<file path="src/rtl/cond_branch_unit.sv">
// Conditional-branch resolver: decides LEGv8 conditions against architectural or
// forwarded flags, stalling while older flag-setting instructions are still in flight.
module cond_branch_unit (
  input  logic       clk,
  input  logic       reset,
  input  logic [3:0] flags_in,
  input  logic       fwd_valid,
  input  logic [3:0] fwd_flags,
  input  logic       set_issue,
  input  logic       br_valid,
  input  logic [3:0] br_cond,
  input  logic       flush,
  output logic       br_ready,
  output logic       stall,
  output logic       res_valid,
  output logic       res_taken,
  output logic       err
);

  typedef enum logic {IDLE, WAIT} state_t;

  state_t     state_q, state_d;
  logic [1:0] cnt_q, cnt_d;
  logic [3:0] cond_q, cond_d;
  logic       res_valid_q, res_valid_d;
  logic       res_taken_q, res_taken_d;
  logic       err_q, err_d;

  logic       src_ok;
  logic [3:0] src_flags;

  function automatic logic cond_eval(input logic [3:0] c, input logic [3:0] f);
    logic n, z, cf, v, gt;
    n  = f[3];
    z  = f[2];
    cf = f[1];
    v  = f[0];
    gt = !z && (n == v);
    case (c)
      4'b0000: cond_eval = z;
      4'b0001: cond_eval = !z;
      4'b0010: cond_eval = cf;
      4'b0011: cond_eval = !cf;
      4'b0100: cond_eval = n;
      4'b0101: cond_eval = !n;
      4'b0110: cond_eval = v;
      4'b0111: cond_eval = !v;
      4'b1000: cond_eval = cf && !z;
      4'b1001: cond_eval = !(cf && !z);
      4'b1010: cond_eval = (n == v);
      4'b1011: cond_eval = (n != v);
      4'b1100: cond_eval = gt;
      4'b1101: cond_eval = !gt;
      default: cond_eval = 1'b1;
    endcase
  endfunction

  // Source selection uses the pre-update count, so a same-cycle set_issue is younger.
  assign src_ok    = (cnt_q == 2'd0) || ((cnt_q == 2'd1) && fwd_valid);
  assign src_flags = (cnt_q == 2'd0) ? flags_in : fwd_flags;

  always_comb begin
    cnt_d = cnt_q;
    err_d = err_q;
    if (set_issue && !fwd_valid) begin
      if (cnt_q == 2'd3) err_d = 1'b1;
      else               cnt_d = cnt_q + 2'd1;
    end else if (fwd_valid && !set_issue) begin
      if (cnt_q == 2'd0) err_d = 1'b1;
      else               cnt_d = cnt_q - 2'd1;
    end
  end

  always_comb begin
    state_d     = state_q;
    cond_d      = cond_q;
    res_valid_d = 1'b0;
    res_taken_d = res_taken_q;
    case (state_q)
      IDLE: begin
        if (br_valid && !flush) begin
          cond_d = br_cond;
          if (src_ok) begin
            res_valid_d = 1'b1;
            res_taken_d = cond_eval(br_cond, src_flags);
          end else begin
            state_d = WAIT;
          end
        end
      end
      WAIT: begin
        if (flush) begin
          state_d = IDLE;
        end else if (src_ok) begin
          res_valid_d = 1'b1;
          res_taken_d = cond_eval(cond_q, src_flags);
          state_d     = IDLE;
        end
      end
      default: state_d = IDLE;
    endcase
  end

  always_ff @(posedge clk or negedge reset) begin
    if (!reset) begin
      state_q     <= IDLE;
      cnt_q       <= '0;
      cond_q      <= '0;
      res_valid_q <= 1'b0;
      res_taken_q <= 1'b0;
      err_q       <= 1'b0;
    end else begin
      state_q     <= state_d;
      cnt_q       <= cnt_d;
      cond_q      <= cond_d;
      res_valid_q <= res_valid_d;
      res_taken_q <= res_taken_d;
      err_q       <= err_d;
    end
  end

  assign br_ready  = (state_q == IDLE);
  assign stall     = (state_q == WAIT);
  assign res_valid = res_valid_q;
  assign res_taken = res_taken_q;
  assign err       = err_q;

endmodule
</file>
<file path="config.mk">
export PLATFORM = ihp-sg13g2
export DESIGN_NAME = cond_branch_unit
export DESIGN_NICKNAME = d
export VERILOG_FILES = /design/src/rtl/cond_branch_unit.sv
export SDC_FILE = /design/constraint.sdc
export NUM_CORES = 1
export LEC_CHECK = 0
export ABC_AREA = 0
export BUFFER_PORTS_ARGS = -buffer_cell sg13g2_buf_2
export CAP_MARGIN = 20
export CORE_AREA = 20 20 83 86
export CTS_BUF_LIST = sg13g2_buf_8
export DETAILED_ROUTE_END_ITERATION = 8
export DIE_AREA = 0 0 103 106
export HOLD_SLACK_MARGIN = 0.15
export PLACE_DENSITY = 0.53
export SKIP_CTS_REPAIR_TIMING = 1
export SYNTH_ARGS = -nofsm -noshare
export SYNTH_HDL_FRONTEND = slang
export SYNTH_SLANG_ARGS = --single-unit
</file>
<file path="constraint.sdc">
create_clock -name clk -period 3.1 [get_ports clk]
set_input_delay 0.62 -clock clk [delete_from_list [all_inputs] [get_ports clk]]
set_output_delay 0.62 -clock clk [all_outputs]
set_load 0.005 [all_outputs]
</file>
==> results of run 1 <==
routing by layer:
layer / GRT usage (%) / vias up / share of wire (%)
Metal1: - / 360 / -
Metal2: 9.56 / 284 / 52
Metal3: 6.22 / 12 / 46
Metal4: 0 / 0 / 2.4
Metal5: 0 / - / 0
cells in the final DEF (no fill, tap or decap), drive strengths merged:
master  synthesis  layout
buf             1      27
inv            10      10
dfrbpq         10      10
nor2            8       8
mux2            7       7
o21ai           6       6
nand2           6       6
a21oi           4       4
xor2            4       4
nor3            4       4
mux4            3       3
xnor2           3       3
a22oi           3       3
nor4            3       3
nor2b           2       2
nand3           2       2
nand3b          2       2
a21o            2       2
and3            1       1
nand2b          1       1
a221oi          1       1
how the worst min path moves through the flow:
stage / endpoint / depth (start not counted) / slack (ns)
floorplan: err$_DFFE_PN0P_ / 1 / 0.29
global placement: err$_DFFE_PN0P_ / 1 / 0.30
detailed placement: err$_DFFE_PN0P_ / 1 / 0.30
CTS: err$_DFFE_PN0P_ / 1 / 0.31
global route: err$_DFFE_PN0P_ / 1 / 0.33
finish: err$_DFFE_PN0P_ / 1 / 0.30
area by class of cell:
type                    instances  area share (%)
inverters                      10            3.40
flip-flops and latches         10            30.6
multi-input cells              62            48.2
clock buffers                   3            4.42
repair buffers                 24            13.4
critical path: stages (launching register included):
cell and delay (ns):
dfrbpq_1 0.23, nor2_2 0.10, buf_1 0.21, mux2_2 0.24, mux4_1 0.21, xor2_1 0.10, a221oi_1 0.17, nor4_1 0.08
registers in the layout (all words and copies together) (netlist names):
signal / cells
cnt_q: 2
cond_q: 4
res_valid: 1
err: 1
stall: 1
res_taken: 1
through the flow:
stage,utilization (%),worst slack (ns),instance area [um2]
floorplan,-,1.67,1320
global placement,40.6,1.55,1530
CTS,42.5,1.65,1600
detailed placement,40.6,1.53,1530
finish,42.5,1.65,1600
global route,42.5,1.54,1600
cells by family after synthesis:
family                 after synthesis
AO/OA/AOI/OAI                       16
multiplexers                        10
buffers and inverters               11
XOR/XNOR                             7
flip-flops                          10
AND/OR/NAND/NOR                     29
power breakdown:
part / total (mW) / switching, mW / internal (mW)
clock network: 0.103 / 0.0322 / 0.0711
registers: 0.252 / 0.0302 / 0.222
logic: 0.156 / 0.0685 / 0.0871
total: 0.511 / 0.131 / 0.380
==> results.cfg, run 1 <==
[status]
outcome = finished clean

[die]
io_pins = 23
fp.dieW_um = 103
tap_cells = 0
die_area_um2 = 10900
die_h_um = 106
fp-row-count = 16
initial_utilization_pct = 35.1
core-area_um2 = 3770

[yosys]
syn_nets = 101
syn_avg_cell_area_um2 = 16.0
synth_comb_area_leader = simple AND/OR/NAND/NOR gates
syn_inst = 83
synth_compound_area_share_pct = 12.3
ys_seq_elements = 10
ys.warnings.count = 1
synth_ff_type = dfrbpq_1
synth.mux.area_fraction_pct = 18.9
synth-xor-area-share_pct = 7.67
ys_seq_area_share_pct = 37.0
synthDominantCellAreaShare_pct = 37.0
synth_top_area_cell = dfrbpq_1
ys_top_cells_by_count = dfrbpq_1, inv_1, nor2_1
yosys.cell_types.count = 23
netlist_area_um2 = 1320
synthSimpleGateAreaFrac_pct = 19.5
ys_top_cells_by_area = dfrbpq_1, mux4_1, mux2_2

[routing]
wl_metal2_um = 1410
drtPass1Iterations = 4
wl_metal4_um = 65
avgViaCountPerCell = 6.02
wl_per_cell_um = 25.2
antenna_left = 0
drtIter0Drc = 23
routed_wl_um = 2750
wl_metal3_um = 1270
via_count = 656
drc = 0

[setup_path]
ff2ff_path_depth = 7
critical_path.endpoint = res_taken$_DFFE_PN0P_
start_kind = flip-flop
r2r_slack_ns = 1.65
r2r_end = res_taken$_DFFE_PN0P_
worstPathRequired_ns = 3.10
critPathLaunch = cnt_q[0]$_DFFE_PN0P_
path_max_fanout = 8
crit_arrival_ns = 1.45
r2r-start = cnt_q[0]$_DFFE_PN0P_
crit_type = reg2reg
endpoint_kind = flip-flop

[sta]
max_freq_mhz = 689
relSlewSlack_pct = 92.2
setup_viol_count_final = 0
fin_skew_ns = 0.00192
fin_crit_ns = 1.45
final_hold_viol_count = 0
tns_ns = 0
post-route-period-util_pct = 46.8
tightest_slew_ns = 0.196
drv_fanout = 0
final_max_slew_viol_count = 0
grt_setup_unrepaired = no
whs_ns = 0.300

[power_and_ir_drop]
p_leak_nw = 144
p_total_uw = 511
ir_worst_vdd_mv = 4.02
p_per_area_nw_per_um2 = 319

[layout]
final_cell_count_no_fill = 109
final_nets = 129
seq_area_um2 = 490
syn_to_final_growth_pct = 21.0
diodes = 0
drive_gt1_share_pct = 28.4
multiInputGateArea_um2 = 773
fillers = 237

[placed_design]
io_buffers = 22
dp.final_hpwl_um = 2310
place_inst = 106
gp_congestion = 0.527

[clocking]
cts_num_sinks = 10
cts_made_buffers = 3
clock-root-buffer = buf_8
htreeDepth = 1
clock_tree.buffer_depth = 2
clock_latency_ns = 0.12
cts_tree = done
path_clk_slew_ns = 0.03

[hold_path]
hp-class = reg2reg
hold_start = err$_DFFE_PN0P_

[run]
cap_violations = 0

[global_routing]
grt_pass1_vias = 751
grt_max_degree = 9
overflow = 0
antenna_found_initial = 0
grt_pass1_wl_um = 4510
grt.total_usage_pct = 3.82
Power figures use the tool's default switching activity.
==> run 2, diff against run 1 <==
--- a/config.mk
+++ b/config.mk
@@ -5,7 +5,7 @@
 export SDC_FILE = /design/constraint.sdc
 export NUM_CORES = 1
 export LEC_CHECK = 0
-export ABC_AREA = 0
+export ABC_AREA = 1
 export BUFFER_PORTS_ARGS = -buffer_cell sg13g2_buf_2
 export CAP_MARGIN = 20
 export CORE_AREA = 20 20 83 86
@@ -13,7 +13,7 @@
 export DETAILED_ROUTE_END_ITERATION = 8
 export DIE_AREA = 0 0 103 106
 export HOLD_SLACK_MARGIN = 0.15
-export PLACE_DENSITY = 0.53
+export PLACE_DENSITY = 0.56
 export SKIP_CTS_REPAIR_TIMING = 1
 export SYNTH_ARGS = -nofsm -noshare
 export SYNTH_HDL_FRONTEND = slang
==> constraint.sdc (replaced) <==
create_clock -name clk -period 1.4 [get_ports clk]
set_input_delay 0.28 -clock clk [delete_from_list [all_inputs] [get_ports clk]]
set_output_delay 0.28 -clock clk [all_outputs]
set_load 0.005 [all_outputs]
==> results.cfg, run 2 <==
[status]
outcome = finished clean

[yosys]
syn_inst = 127
netlist_area_um2 = 1430
ys_top_cells_by_count = nand2_1, inv_1, nand3_1
syn_avg_cell_area_um2 = 11.2
ys_seq_elements = 10
synth_top_area_cell = dfrbpq_1
yosys.cell_types.count = 15
ys.warnings.count = 1
ys_top_cells_by_area = dfrbpq_1, nand2_1, nand3_1
ys_seq_area_share_pct = 34.3
synth_ff_type = dfrbpq_1
yosysMostFrequentCell = nand2_1
synthDominantCellAreaShare_pct = 34.3
syn_nets = 145

[layout]
largest_reg_flops = 4
final_common_cell = nand2_1
syn_to_final_growth_pct = 18.9
top_register = cond_q
layout_common_cells = nand2_1, buf_2, inv_1, nand3_1
diodes = 0
top_regs = cond_q (4), cnt_q (2)
fin_area_um2 = 1700
drive_gt1_share_pct = 22.4
fillers = 256
final_nets = 172

[setup_path]
crit_family = simple AND/OR/NAND/NOR gates
start_kind = flip-flop
crit_type = reg2reg
worstPathRequired_ns = 1.41
max_stage_delay_ns = 0.22
crit_arrival_ns = 1.26
cp_slowest_cell = dfrbpq_1
r2r_slack_ns = 0.15
path_max_fanout = 8
endpoint_kind = flip-flop
timing.critical_path.buf_inv = 1
cp_cell_sequence = nor2_2 -> nand2_2 -> nand2_2 -> inv_2 -> nand2_2 -> nand3_1 -> o21ai_1 -> nand2_1 -> nor2_1 -> nor2b_1 -> nand2_1 -> nand2_1

[global_routing]
grt_pass1_vias = 830
grt_max_degree = 9
overflow = 0
grt.total_usage_pct = 3.95
antenna_found_initial = 0
grt_pass1_wl_um = 4740

[clocking]
clock_latency_ns = 0.12
clock-root-buffer = buf_8
cts_tree = done
clock_tree.buffer_depth = 2
cts_made_buffers = 3
path_clk_slew_ns = 0.02
htreeDepth = 1
cts_num_sinks = 10

[sta]
setup_viol_count_final = 0
whs_ns = 0.292
relSlewSlack_pct = 88.1
post-route-period-util_pct = 89.2
grt_setup_unrepaired = no
final_hold_viol_count = 0
final_max_slew_viol_count = 0
tns_ns = 0
max_freq_mhz = 800
drv_fanout = 0
fin_crit_ns = 1.25
fin_skew_ns = 0.000540
tightest_slew_ns = 0.298

[placed_design]
place_area_um2 = 1630
dp.final_hpwl_um = 2470
gp_congestion = 0.492
io_buffers = 22

[die]
tap_cells = 0
core-area_um2 = 3770
io_pins = 23
fp.dieW_um = 103
die_area_um2 = 10900
initial_utilization_pct = 37.8
fp-row-count = 16
die_h_um = 106

[power_and_ir_drop]
p_per_area_nw_per_um2 = 691
ir_worst_vdd_mv = 5.63
p_leak_nw = 134

[routing]
routed_wl_um = 2840
drc = 0
via_count = 818
avgViaCountPerCell = 5.38
antenna_left = 0
drtIter0Drc = 36
wl_per_cell_um = 18.7
drtPass1Iterations = 4

[hold_path]
hp-class = reg2reg

[run]
cap_violations = 0
-- run 2: per-stage QoR --
stage	setup WS [ns]	cells	total power [mW]	util, %
final	0.151	152	1.17	45.0
after global routing	0.00130	152	1.26	45.0
after CTS	0.149	152	1.18	45.0
after detailed placement	0.145	149	0.957	43.1
after global placement	0.181	149	0.954	43.1
after floorplan	0.315	127	0.835	-
-- run 2: report_power, final --
part	switching [mW]	internal [mW]
combinational	0.242	0.160
sequential	0.0566	0.491
clock	0.0669	0.157
-- run 2: final timing paths --
kind	from	cells after the start	to
max	cnt_q[0]$_DFFE_PN0P_	12	res_taken$_DFFE_PN0P_
min	err$_DFFE_PN0P_	1	err$_DFFE_PN0P_
max reg2reg	cnt_q[0]$_DFFE_PN0P_	12	res_taken$_DFFE_PN0P_
min reg2reg	err$_DFFE_PN0P_	1	err$_DFFE_PN0P_
max in group asynchronous	reset	2	cond_q[2]$_DFFE_PN0P_
min in group asynchronous	reset	1	err$_DFFE_PN0P_
-- run 2: area by class of cell --
type / count / area (um2) / area share [%]
Timing Repair Buffer: 23 / 207 / 12.2
Multi-Input combinational cell: 97 / 822 / 48.4
Inverter: 19 / 109 / 6.41
Sequential cell: 10 / 490 / 28.8
Clock buffer: 3 / 70.8 / 4.17
-- run 2: per-layer routing --
metal | vias to the layer above | global-route usage (%) | routed length [um]
Metal1 | 461 | - | -
Metal2 | 343 | 10.9 | 1750
Metal3 | 14 | 5.69 | 1060
Metal4 | 0 | 0 | 26
Metal5 | - | 0 | 0
-- run 2: kinds of logic after synthesis --
kind of cell / Yosys count / synth area share, %
flip-flops: 10 / 34.3
AND/OR/NAND/NOR: 78 / 44.1
AO/OA/AOI/OAI: 16 / 10.4
buffers and inverters: 20 / 8.13
XOR/XNOR: 3 / 3.05
